**src/rtl/c4_pkg.sv**
```systemverilog
// rtl/c4_pkg.sv - shared types and default sizes for the c4 receive path
package c4_pkg;
   typedef enum logic {IDLE, SHIFT} rx_state_t;
   localparam int C4_WORD_W   = 8;
   localparam int C4_RX_DEPTH = 2;
endpackage

```
**src/rtl/c4_rx_fifo.sv**
```systemverilog
// rtl/c4_rx_fifo.sv - word FIFO for the c4 deserializer, count-based full/empty, no fall-through
module c4_rx_fifo
   import c4_pkg::*;
#(
   parameter int WIDTH = C4_WORD_W,
   parameter int DEPTH = C4_RX_DEPTH
) (
   input  logic             n_clk,
   input  logic             rst,
   input  logic             push,
   input  logic [WIDTH-1:0] din,
   input  logic             pop,
   output logic [WIDTH-1:0] dout,
   output logic             empty,
   output logic             full
);
   localparam int AW = $clog2(DEPTH);
   localparam int NW = AW + 1;

   logic [WIDTH-1:0] mem [DEPTH];
   logic [AW-1:0]    wr_ptr, rd_ptr;
   logic [NW-1:0]    count;
   logic             do_push, do_pop;

   // A push into a full FIFO is still taken when a pop frees the slot on the same edge
   assign do_pop  = pop & ~empty;
   assign do_push = push & (~full | do_pop);
   assign empty   = (count == '0);
   assign full    = (count == NW'(DEPTH));
   assign dout    = empty ? '0 : mem[rd_ptr];

   always_ff @(negedge n_clk) begin
      if (rst) begin
         wr_ptr <= '0;
         rd_ptr <= '0;
         count  <= '0;
      end else begin
         if (do_push) begin
            mem[wr_ptr] <= din;
            wr_ptr      <= wr_ptr + 1'b1;
         end
         if (do_pop)
            rd_ptr <= rd_ptr + 1'b1;
         count <= count + NW'(do_push) - NW'(do_pop);
      end
   end
endmodule

```
**src/rtl/c4_rx_deser.sv**
```systemverilog
// rtl/c4_rx_deser.sv - assembles strobed serial bits from c4 into words and queues them for a consumer
module c4_rx_deser
   import c4_pkg::*;
#(
   parameter int WIDTH     = C4_WORD_W,
   parameter int MSB_FIRST = 1,
   parameter int DEPTH     = C4_RX_DEPTH,
   parameter int TIMEOUT   = 16
) (
   input  logic                       n_clk,
   input  logic                       rst,
   input  logic                       s,
   input  logic                       t,
   input  logic                       clr,
   output logic [WIDTH-1:0]           dout,
   output logic                       dvalid,
   input  logic                       dready,
   output logic [$clog2(WIDTH+1)-1:0] bit_cnt,
   output logic                       busy,
   output logic                       tmo,
   output logic                       ovf
);
   localparam int CW = $clog2(WIDTH + 1);
   localparam int GW = (TIMEOUT > 0) ? $clog2(TIMEOUT + 1) : 1;

   rx_state_t        state, state_nx;
   logic [CW-1:0]    cnt_nx;
   logic [WIDTH-1:0] sh, sh_nx, base, shifted;
   logic [GW-1:0]    gap, gap_nx;
   logic             expire, push, pop, empty, full;

   assign pop    = dvalid & dready;
   assign dvalid = ~empty;
   assign busy   = (state == SHIFT);
   assign expire = (TIMEOUT != 0) && (state == SHIFT) && !clr && (gap == GW'(TIMEOUT));

   // A new word starts from an all-zero register so stale bits never leak in
   assign base    = (state == IDLE) ? '0 : sh;
   assign shifted = (MSB_FIRST != 0) ? {base[WIDTH-2:0], s} : {s, base[WIDTH-1:1]};

   always_comb begin
      state_nx = state;
      cnt_nx   = bit_cnt;
      sh_nx    = sh;
      gap_nx   = gap;
      push     = 1'b0;
      case (state)
         IDLE: begin
            if (t && !clr) begin
               state_nx = SHIFT;
               cnt_nx   = CW'(1);
               sh_nx    = shifted;
               gap_nx   = '0;
            end
         end
         SHIFT: begin
            if (clr || expire) begin
               state_nx = IDLE;
               cnt_nx   = '0;
               gap_nx   = '0;
            end else if (t) begin
               sh_nx  = shifted;
               gap_nx = '0;
               if (bit_cnt == CW'(WIDTH - 1)) begin
                  push     = 1'b1;
                  state_nx = IDLE;
                  cnt_nx   = '0;
               end else begin
                  cnt_nx = bit_cnt + 1'b1;
               end
            end else if (TIMEOUT != 0) begin
               gap_nx = gap + 1'b1;
            end
         end
         default: state_nx = IDLE;
      endcase
   end

   always_ff @(negedge n_clk) begin
      if (rst) begin
         state   <= IDLE;
         bit_cnt <= '0;
         sh      <= '0;
         gap     <= '0;
         tmo     <= 1'b0;
         ovf     <= 1'b0;
      end else begin
         state   <= state_nx;
         bit_cnt <= cnt_nx;
         sh      <= sh_nx;
         gap     <= gap_nx;
         tmo     <= expire;
         ovf     <= ovf | (push & full & ~pop);
      end
   end

   c4_rx_fifo #(.WIDTH(WIDTH), .DEPTH(DEPTH)) u_fifo (
      .n_clk (n_clk),
      .rst   (rst),
      .push  (push),
      .din   (shifted),
      .pop   (pop),
      .dout  (dout),
      .empty (empty),
      .full  (full)
   );
endmodule
```
**config.mk**
```make
export PLATFORM = asap7
export DESIGN_NAME = c4_rx_deser
export DESIGN_NICKNAME = d
export VERILOG_FILES = /design/src/rtl/c4_pkg.sv /design/src/rtl/c4_rx_fifo.sv /design/src/rtl/c4_rx_deser.sv
export SDC_FILE = /design/constraint.sdc
export NUM_CORES = 1
export LEC_CHECK = 0
export BUFFER_PORTS_ARGS = -buffer_cell BUFx2_ASAP7_75t_R
export CAP_MARGIN = 10
export CORE_ASPECT_RATIO = 0.8
export CORE_MARGIN = 3
export CORE_UTILIZATION = 35
export CORNER = BC
export DETAILED_ROUTE_END_ITERATION = 10
export SETUP_SLACK_MARGIN = 50.0
export SLEW_MARGIN = 20
export SYNTH_ARGS = -nofsm -noshare
export SYNTH_HDL_FRONTEND = slang
export SYNTH_SLANG_ARGS = --single-unit
```
**constraint.sdc**
```tcl
# times in ps, capacitances in fF
create_clock -name n_clk -period 260 [get_ports n_clk]
set_input_delay 52 -clock n_clk [delete_from_list [all_inputs] [get_ports n_clk]]
set_output_delay 52 -clock n_clk [all_outputs]
set_load 1 [all_outputs]
```
== Word level (Yosys, flattened, before mapping) ==
Memories as Yosys holds them, arrays and structs flattened. A register that Yosys moved wholly into a read port is not among the register bits.
Cells that the tools add are included.

* Input port bits: 6
* Register bits after elaboration: 23
* Memories kept: 1
* Memory bits (writable): 16
* Logic and storage cells: 71
* Output and inout bits: 16

* Bitwise gates (word level): 11
* Multiplexer cells: 29
* Add/sub/neg operators: 6
* Reductions and logical operators: 8
* Eq/ne operators: 7

{| class="wikitable"
|+ Memories
! name !! depth !! bits a word !! read ports !! clocked after Yosys merged registers in !! wr ports !! line !! text
|-
| u_fifo.mem || 2 || 8 || 1 || 1 || 1 || c4_rx_fifo.sv:20 || <nowiki>logic [WIDTH-1:0] mem [DEPTH];</nowiki>
|}

{| class="wikitable"
|+ Operators by type and width
! cell !! count
|-
| two-way mux 7 bit || 4
|-
| two-way mux 4 bit || 4
|-
| two-way mux 5 bit || 3
|-
| case mux 7 bit (2 select lines) || 1
|-
| two-way mux 1 bit || 13
|-
| case mux 5 bit (2 select lines) || 1
|-
| two-way mux 8 bit || 1
|-
| case mux 4 bit (2 select lines) || 1
|-
| adder 5 x 1 -> 5 bit (second input constant) || 1
|-
| AND 1 bit || 5
|-
| equality test 5 bit (second input constant) || 1
|-
| adder 4 x 1 -> 4 bit (second input constant) || 1
|-
| equality test 4 x 3 -> 1 bit (second input constant) || 1
|-
| != test 2 bit (second input constant) || 2
|-
| inverter 1 bit || 4
|-
| logical AND 1 bit || 3
|-
| != test 3 x 2 -> 1 bit (second input constant) || 1
|-
| AND reduction 3 bit || 1
|-
| adder 1 bit (second input constant) || 2
|-
| adder 2 x 1 -> 2 bit || 1
|-
| equality test 2 bit (second input constant) || 1
|-
| logical NOT 2 bit || 1
|-
| != test 2 x 1 -> 1 bit (second input constant) || 1
|-
| bitwise OR 1 bit || 2
|-
| other kinds (5) || 5
|}

== Logic depth before layout (Yosys ltp) ==
Gate-level depths: netlist of run 1.

* Depth after elaboration: 10
* Mapped depth: 6
* Depth with buffers taken out: 5

== By module ==
From an unflattened synthesis of run 1, not the netlist that was laid out.

* Cells, all modules: 234
* Area total of the unflattened synthesis: 29.889 um2

{| class="wikitable"
|+ By module, submodules not included
! module !! instances !! sequential area each (um2) !! cells an instance !! area each (um2)
|-
| c4_rx_fifo || 1 || 6.124 || 122 || 15.455
|-
| c4_rx_deser || 1 || 5.540 || 112 || 14.434
|}

==> results.py, run 1 <==
metrics = {
    "synth": {
        "synth_compound_area_share_pct": 24.7,
        "synth_common_cells": "40 x DFFLQNx1, 27 x INVx1, 21 x OR3x1",
        "async_flop_share_pct": 0,
        "netlist_area_um2": 29.7,
        "synth_warnings": 1,
        "synth_comb_area_leader": "simple AND/OR/NAND/NOR gates",
        "yosys.area.top_type": "DFFLQNx1",
        "yosysMostFrequentCell": "DFFLQNx1",
        "yosys.area_share.simple_pct": 27.4,
        "avgSynthCellArea_um2": 0.130,
        "synthXorXnorAreaFrac_pct": 0.541,
        "synth_top_area_share_pct": 39.3,
        "synth-seq-cells": 40,
        "syn-num-nets": 235,
        "synth_flop_cell": "DFFLQNx1",
        "yosysSeqAreaShare_pct": 39.3,
        "synth.distinct_cells": 31,
        "syn_inst": 229,
        "synth_area_leaders": "DFFLQNx1 39%, OR3x1 6.2%, OA21x2 4.8%",
        "synthAdderAreaFrac_pct": 0,
    },
    "critical_path": {
        "endpoint_kind": "primary output",
        "critPathKind": "reg -> out",
        "slowest_stage": "DFFLQNx1",
        "crit_chain": "BUFx6f -> NAND2x1 -> OA211x2 -> BUFx3",
        "critPathLaunchType": "flip-flop",
        "crit_required_ps": 208,
        "cpPeakStageDelay_ps": 43,
        "cp.arrival_ps": 285,
        "critPathTopFamily": "flip-flops",
        "crit_buf_inv": 2,
        "path_max_fanout": 16,
    },
    "detailed_routing": {
        "ant_nets": 0,
        "routed_via_density": 6.13,
        "route.detailed.wl_per_inst_um": 1.72,
        "drc_errors": 0,
        "wl_um": 633,
        "via_count": 2256,
        "first_pass_iters": 3,
        "dr.first_iter.drc_count": 39,
    },
    "finish": {
        "seqCellArea_um2": 11.7,
        "drive_above_1_share_pct": 50.0,
        "final.fill_count": 419,
        "multi_input_comb_area_um2": 16.5,
        "design_area_um2": 41.6,
        "syn_to_final_growth_pct": 40.1,
        "layout.nets": 315,
        "diodes": 0,
    },
    "placed_design": {
        "port_buffers": 21,
        "pre_cts_ws_ps": -70.4,
        "place_congestion": 0.538,
        "place_hpwl_um": 473,
        "placed_cell_area_um2": 37.3,
    },
    "power": {
        "p_seq_share_pct": 47.8,
        "swShare_pct": 23.6,
        "intPower_uw": 379,
        "power.leakage_nw": 31.3,
        "p_clk_share_pct": 37.9,
        "power_switching_uw": 117,
        "irDropWorstVdd_mv": 4.95,
        "power_density_nw_per_um2": 12000,
        "p_comb_share_pct": 14.3,
    },
    "timing": {
        "slew_viol_final": 0,
        "setup_viol": 49,
        "worstMarginPinSlew_ps": 46.4,
        "tns_ps": -1181,
        "whs_ps": 49.5,
        "timing_hold_violations_final": 0,
        "skew_ps": 3.71,
        "worst_slack_ps": -76.5,
        "rsz0062_at_grt": "yes",
        "slew_headroom_pct": 85.5,
    },
    "cts": {
        "ctsHoldBuffers": 0,
        "clk_pin_slew_ps": 24,
        "numCtsBuffers": 5,
        "cts-root-buf": "BUFx2",
        "cts_htree_levels": 2,
        "cts_tree": "built",
        "insertion_delay_ps": 40,
        "cts_buffer_depth": 2,
        "cts.sinks": 40,
    },
    "run_status": {
        "run_status": "finished with violations",
        "violations": "setup timing",
    },
    "die": {
        "start_util_pct": 36.9,
        "row_count": 29,
        "io_pins": 22,
        "chipWidth_um": 16.3,
        "die_area_um2": 232,
        "core-area_um2": 80.3,
        "die_h_um": 14.2,
    },
    "run": {
        "max_cap_viol_count": 0,
    },
    "global_routing": {
        "grt_usage_pct": 3.44,
        "grt_pass1_vias": 2146,
        "grt_pass1_wl_um": 1040,
        "gr-total-overflow": 0,
        "grt_start_max_net_pins": 17,
    },
    "worst_hold_path": {
        "hold_class": "reg -> reg",
    },
}
==> stage by stage <==
| step | utilization, % | cells | total power [mW] |
|---|---|---|---|
| floorplan | - | 229 | 0.281 |
| global placement | 46.4 | 342 | 0.304 |
| detailed placement | 46.4 | 342 | 0.304 |
| CTS | 50.5 | 360 | 0.497 |
| global route | 51.7 | 368 | 0.510 |
| finish | 51.7 | 368 | 0.497 |
==> worst register-to-register path, stage by stage (launching register included) <==
cell	delay [ps]
DFFLQNx1	50
BUFx3	19
OR3x1	26
OR4x1	33
OR4x2	41
OR3x1	24
OA21x2	12
==> kinds of logic after synthesis <==
group / after synthesis
and+or+nand+nor: 86
AOI/OAI and AO/OA: 60
buffers and inverters: 42
DFF: 40
xor gates and xnor gates: 1
==> path summary, 6_finish.rpt <==
path | endpoint | slack (ps) | startpoint | cells after the start
hold / removal | ovf | 49 | ovf | 2
hold reg to reg | ovf | 49 | ovf | 2
setup reg to reg | u_fifo.mem[0][0] | 47 | bit_cnt[1] | 6
setup / recovery | dout[4] | -77 | flip-flop | 4
==> cells in the final DEF (no fill, tap or decap), drive strengths merged <==
master / Yosys / routed
AND2: 9 / 9
AND3: 9 / 9
AND4: 1 / 1
AND5: 3 / 3
AO21: 2 / 2
AO22: 1 / 1
AO221: 1 / 1
AO31: 1 / 1
AOI21: 11 / 11
AOI211: 6 / 6
AOI221: 1 / 1
BUF: 14 / 94
DFFLQN: 40 / 40
INV: 28 / 29
NAND2: 16 / 16
NAND3: 1 / 1
NOR2: 5 / 5
NOR3: 1 / 1
OA21: 14 / 14
OA211: 11 / 11
OAI21: 12 / 12
OR2: 8 / 8
OR3: 21 / 21
OR4: 9 / 9
OR5: 3 / 3
XOR2: 1 / 1
==> metal layers <==
| layer | GRT usage [%] | vias to the layer above | routed length, µm |
|---|---|---|---|
| M2 | 8.19 | 1200 | 282 |
| M4 | 1.19 | 20 | 41 |
| M7 | 0 | - | 0 |
| M6 | 0 | 0 | 0 |
| M1 | - | 957 | - |
| M5 | 1.04 | 0 | 22 |
| M3 | 6.25 | 79 | 287 |
==> power by group through the flow <==
stage | Combinational [mW] | Clock, mW | Sequential (mW)
2_1_floorplan | 0.0352 | 0 | 0.246
3_3_place_gp | 0.0579 | 0 | 0.246
3_5_place_dp | 0.0581 | 0 | 0.246
4_1_cts | 0.0679 | 0.191 | 0.238
5_1_grt | 0.0733 | 0.199 | 0.238
6_report | 0.0709 | 0.188 | 0.238
==> area by class of cell <==
| class | count | area share, % |
|---|---|---|
| Clock inverter | 1 | 0.175 |
| Timing Repair Buffer | 87 | 21.9 |
| Inverter | 28 | 3.61 |
| Sequential cell | 40 | 28.1 |
| Multi-Input combinational cell | 147 | 39.6 |
| Tap cell | 58 | 4.07 |
| Clock buffer | 7 | 2.49 |
==> registers in the layout, summed over array words and instances (netlist names), 2 cells and up, named ones only <==
| name | cells |
|---|---|
| u_fifo.mem | 16 |
| u_fifo.count | 2 |
| sh | 7 |
| gap | 5 |
| bit_cnt | 4 |
==> repair_timing <==
item | CTS | global route
endpoints found under the setup margin | 56 | 55
resized for setup | 44 | 3
setup buffers | 9 | 8
pin swaps | 32 | 17
cloned | 1 | 0
(Power assumes the default switching activity.)
==> run 2, diff against run 1 <==
Settings changed: GPL_ROUTABILITY_DRIVEN set to 1, TNS_END_PERCENT set to 50.
==> run 2 against run 1 <==
Effect of this change: the flow still finishes with violations (setup timing); register-to-register slack lost 6 ps; critical path type unchanged; via count grew 0.80%; non-clock buffer count shrank 8; sequential share of layout area grew 1.0 points; count of clock-buffer cells in the layout is the same; largest cell class unchanged; final cell count shrank 1.9%; critical path depth is the same; die area is the same; sequential power is essentially flat; global-route usage is essentially flat.
==> results.py, run 2 (synthesis gave the netlist of run 1 again) <==
metrics = {
    "run_status": {
        "run_status": "finished with violations",
        "violations": "setup timing",
    },
    "timing": {
        "tns_ps": -1183,
        "worstMarginPinSlew_ps": 44.1,
        "worst_slack_ps": -75.7,
        "slew_headroom_pct": 86.2,
        "rsz0062_at_grt": "yes",
        "skew_ps": 3.37,
        "setup_viol": 51,
        "slew_viol_final": 0,
        "timing_hold_violations_final": 0,
    },
    "worst_hold_path": {
        "holdCritStartpoint": "u_fifo.mem[0][3]",
        "hold_class": "reg -> reg",
        "min_to": "u_fifo.mem[0][3]",
        "hold_depth": 2,
    },
    "critical_path": {
        "cpPeakStageDelay_ps": 42,
        "critPathLaunchType": "flip-flop",
        "r2r_end": "u_fifo.mem[1][0]",
        "r2r_start": "bit_cnt[0]",
        "cp.arrival_ps": 284,
        "path_max_fanout": 16,
        "slowest_stage": "DFFLQNx1",
        "worstRegToRegCells": 7,
        "endpoint_kind": "primary output",
        "crit_chain": "BUFx6f -> NAND2x1 -> OA211x2 -> BUFx3",
        "reg2reg_slack_ps": 41,
        "critPathKind": "reg -> out",
        "crit_required_ps": 208,
    },
    "detailed_routing": {
        "drc_errors": 0,
        "via_count": 2274,
        "route.detailed.wl_per_inst_um": 1.75,
        "dr.first_iter.drc_count": 32,
        "first_pass_iters": 4,
        "routed_via_density": 6.30,
        "wl_um": 630,
        "ant_nets": 0,
    },
    "finish": {
        "drive_above_1_share_pct": 48.8,
        "layout.nets": 308,
        "diodes": 0,
        "utilization_pct": 49.9,
        "syn_to_final_growth_pct": 35.2,
        "top_register": "u_fifo.mem",
        "final.fill_count": 424,
        "seqCellArea_um2": 11.7,
        "reg_top3": "u_fifo.mem x16, sh x7, gap x5",
        "largest_register_ff_count": 16,
        "final_cell_mix": "60 x BUFx3, 39 x DFFLQNx1, 21 x INVx1, 21 x OR3x1",
        "final_common_cell": "BUFx3",
        "multi_input_comb_area_um2": 16.2,
        "final_cells": 361,
    },
    "placed_design": {
        "port_buffers": 21,
        "dp.cells": 341,
        "place_congestion": 0.540,
        "pre_cts_ws_ps": -76.3,
        "place_hpwl_um": 458,
    },
    "die": {
        "die_area_um2": 232,
        "core-area_um2": 80.3,
        "row_count": 29,
        "chipWidth_um": 16.3,
        "die_h_um": 14.2,
        "io_pins": 22,
        "start_util_pct": 36.9,
    },
    "cts": {
        "cts_htree_levels": 2,
        "numCtsBuffers": 5,
        "cts.sinks": 40,
        "cts-root-buf": "BUFx2",
        "clk_pin_slew_ps": 24,
        "insertion_delay_ps": 40,
        "cts_buffer_depth": 2,
        "cts_tree": "built",
        "ctsHoldBuffers": 0,
    },
    "power": {
        "power_density_nw_per_um2": 12200,
        "irDropWorstVdd_mv": 4.57,
        "power.leakage_nw": 29.3,
    },
    "global_routing": {
        "grt_start_max_net_pins": 17,
        "gr-total-overflow": 0,
        "grt_pass1_wl_um": 1020,
        "grt_pass1_vias": 2064,
        "grt_usage_pct": 3.39,
    },
    "run": {
        "max_cap_viol_count": 0,
    },
}
==> run 2: layer usage <==
| metal | vias to the layer above | routed length, µm | global-route usage, % |
|---|---|---|---|
| M5 | 0 | 38 | 1.83 |
| M2 | 1224 | 280 | 8.18 |
| M3 | 84 | 277 | 5.92 |
| M7 | - | 0 | 0 |
| M4 | 21 | 34 | 0.605 |
| M1 | 945 | - | - |
| M6 | 0 | 0 | 0 |
==> run 2: power breakdown <==
group	internal, mW	total (mW)	switching, mW
Clock	0.105	0.188	0.0828
Sequential	0.234	0.237	0.00305
Combinational	0.0333	0.0622	0.0289
Total	0.373	0.488	0.115
==> run 2: stage by stage <==
step	hold WS [ps]	total power, mW	area [µm²]
after floorplan	42.0	0.276	30.1
after global placement	52.0	0.297	36.4
after detailed placement	51.1	0.297	36.4
after CTS	48.8	0.487	39.3
after global routing	50.7	0.500	40.1
final	48.4	0.488	40.1
==> run 2: worst max-delay path: cells and delay by family, from the launching register on <==
kind                   cells  cell delay, ps
buffers and inverters      2              32
and+or+nand+nor            1               7
AOI/OAI and AO/OA          1              27
DFF                        1              42
==> run 2: area by class of cell <==
class | count | share of cell area, %
multi-input combinational | 148 | 40.4
clock buffer | 7 | 2.58
sequential | 40 | 29.1
tap | 58 | 4.22
clock inverter | 1 | 0.182
timing repair buffer | 79 | 19.8
inverter | 28 | 3.64
==> run 2: worst max-delay path by stage <==
| stage | from | end | slack [ps] |
|---|---|---|---|
| detailed placement | t | u_fifo.mem[1][0] | -76 |
| floorplan | clr | bit_cnt[3] | -48 |
| global route | flip-flop | dout[7] | -82 |
| global placement | t | u_fifo.mem[1][0] | -74 |
| finish | flip-flop | dout[1] | -76 |
| CTS | flip-flop | dout[1] | -77 |
==> run 2: repair_timing <==
item                       in CTS  in global routing
setup endpoints to repair      56                 56
pin swaps                      27                 16
setup buffers                   6                  3
gates cloned                    3                  0
resized for setup              41                  9
==> run 3, diff against run 2 <==
Settings changed: CTS_BUF_LIST set to BUFx2_ASAP7_75t_R, GPL_TIMING_DRIVEN set to 0.
==> run 3 against run 2 <==
Effect of this change: the run still ends with setup timing unresolved; first-iteration DRC count unchanged; total power down 17%; die area unchanged; non-clock buffer count down 8; design area down 1.8%; global-route usage down 0.074 points; worst hold slack worse by 9.2 ps; sequential power about the same; register-to-register slack better by 2 ps; critical endpoint is now dout[2]; largest cell class unchanged; highest routed layer unchanged.
==> results.py, run 3 (synthesis gave the netlist of run 1 again) <==
metrics = {
    "run_status": {
        "run_status": "finished with violations",
        "violations": "setup timing",
    },
    "placed_design": {
        "port_buffers": 21,
        "place_congestion": 0.541,
        "place_hpwl_um": 437,
    },
    "critical_path": {
        "critPathKind": "reg -> out",
        "crit_required_ps": 208,
        "crit_buf_inv": 2,
        "r2r_end": "u_fifo.mem[0][4]",
        "slowest_stage": "DFFLQNx2",
        "worstRegToRegCells": 8,
        "endpoint_kind": "primary output",
        "reg2reg_slack_ps": 43,
        "r2r_start": "bit_cnt[1]",
        "cp.arrival_ps": 291,
        "crit_chain": "NAND2x2 -> BUFx6f -> OA211x2 -> BUFx3",
        "cpPeakStageDelay_ps": 53,
        "critPathTopFamily": "flip-flops",
        "path_max_fanout": 5,
        "critPathLaunchType": "flip-flop",
    },
    "finish": {
        "multi_input_comb_area_um2": 16.0,
        "final_cell_mix": "39 x DFFLQNx1, 38 x BUFx3, 26 x BUFx6f, 21 x INVx1, 21 x OR3x1",
        "final.fill_count": 405,
        "drive_above_1_share_pct": 46.4,
        "top_register": "u_fifo.mem",
        "final_common_cell": "DFFLQNx1",
        "diodes": 0,
        "layout.nets": 299,
        "seqCellArea_um2": 11.7,
        "largest_register_ff_count": 16,
        "syn_to_final_growth_pct": 32.8,
        "reg_top3": "u_fifo.mem x16, sh x7, gap x5",
    },
    "timing": {
        "tns_ps": -1234,
        "whs_ps": 39.2,
        "worst_slack_ps": -83.4,
        "worstMarginPinSlew_ps": 45.4,
        "setup_viol": 46,
        "skew_ps": 4.53,
        "slew_viol_final": 0,
        "slew_headroom_pct": 85.8,
        "rsz0062_at_grt": "yes",
        "timing_hold_violations_final": 0,
    },
    "cts": {
        "cts_tree": "built",
        "clk_pin_slew_ps": 25,
        "cts_htree_levels": 2,
        "insertion_delay_ps": 41,
        "cts-root-buf": "BUFx2",
        "cts.sinks": 40,
        "ctsHoldBuffers": 0,
        "numCtsBuffers": 5,
        "cts_buffer_depth": 2,
    },
    "detailed_routing": {
        "wl_m2_um": 294,
        "route.detailed.wl_per_inst_um": 1.85,
        "dr_wl_m4_um": 29,
        "dr.first_iter.drc_count": 32,
        "drc_errors": 0,
        "via_count": 2265,
        "dr_wl_m3_um": 304,
        "first_pass_iters": 2,
        "ant_nets": 0,
        "wl_um": 649,
        "routed_via_density": 6.45,
    },
    "die": {
        "chipWidth_um": 16.3,
        "die_h_um": 14.2,
        "start_util_pct": 36.9,
        "io_pins": 22,
        "core-area_um2": 80.3,
        "die_area_um2": 232,
        "row_count": 29,
    },
    "run": {
        "max_cap_viol_count": 0,
    },
    "worst_hold_path": {
        "min_to": "u_fifo.mem[1][6]",
        "holdCritStartpoint": "u_fifo.mem[1][6]",
        "hold_class": "reg -> reg",
        "hold_depth": 1,
    },
    "power": {
        "p_seq_share_pct": 58.9,
        "power_density_nw_per_um2": 10200,
        "p_comb_share_pct": 13.8,
        "irDropWorstVdd_mv": 2.96,
        "power.leakage_nw": 29.9,
        "swShare_pct": 27.4,
        "p_clk_share_pct": 27.3,
        "power_switching_uw": 110,
        "intPower_uw": 292,
    },
    "global_routing": {
        "grt_pass1_wl_um": 1000,
        "grt_start_max_net_pins": 13,
        "grt_pass1_vias": 2064,
        "grt_usage_pct": 3.32,
        "gr-total-overflow": 0,
    },
}
run 3: worst max path at each step:
stage	start	end	slack, ps	cells past startpoint
after floorplan	clr	bit_cnt[3]	-48	5
after global placement	clr	bit_cnt[3]	-78	6
after detailed placement	clr	bit_cnt[3]	-78	6
after CTS	u_fifo.count[0]	dout[0]	-84	5
after global routing	u_fifo.count[0]	dout[7]	-92	5
final	u_fifo.count[1]	dout[2]	-83	4
run 3: area by class of cell:
cell class / count / area share [%]
flip-flops and latches: 40 / 29.7
plain buffers: 14 / 4.37
repair buffers: 57 / 16.0
inverters: 28 / 3.85
well taps: 58 / 4.29
clock buffers: 5 / 0.926
multi-input cells: 147 / 40.6
clock inverters: 2 / 0.370
run 3: power groups by stage:
| stage | sequential (mW) | clock [mW] | combinational, mW |
|---|---|---|---|
| 4_1_cts | 0.237 | 0.112 | 0.0529 |
| 3_3_place_gp | 0.245 | 0 | 0.0396 |
| 6_report | 0.237 | 0.110 | 0.0556 |
| 3_5_place_dp | 0.245 | 0 | 0.0397 |
| 5_1_grt | 0.237 | 0.118 | 0.0574 |
| 2_1_floorplan | 0.245 | 0 | 0.0310 |
run 3: metal layers:
| metal | track usage [%] | share of wire, % | vias to the layer above |
|---|---|---|---|
| M7 | 0 | 0 | - |
| M6 | 0 | 0 | 0 |
| M5 | 1.16 | 3.1 | 0 |
| M4 | 0.807 | 4.5 | 23 |
| M3 | 6.58 | 47 | 74 |
| M2 | 7.46 | 45 | 1244 |
| M1 | - | - | 924 |
run 3: what timing repair did:
| action | CTS | global route |
|---|---|---|
| endpoints found under the setup margin | 54 | 54 |
| pin swaps | 23 | 10 |
| gates resized for setup | 42 | 17 |
| gates cloned | 1 | 1 |
| setup buffers | 29 | 5 |
run 3: stage by stage:
stage	util (%)	setup WS, ps	std cells	power (mW)	instance area, µm²
finish	49.0	-83.4	351	0.402	39.4
global route	49.0	-92.1	351	0.412	39.4
CTS	47.7	-84.0	345	0.402	38.3
detailed placement	41.5	-78.0	308	0.285	33.4
global placement	41.5	-78.3	308	0.285	33.4
floorplan	-	-47.7	229	0.276	30.1
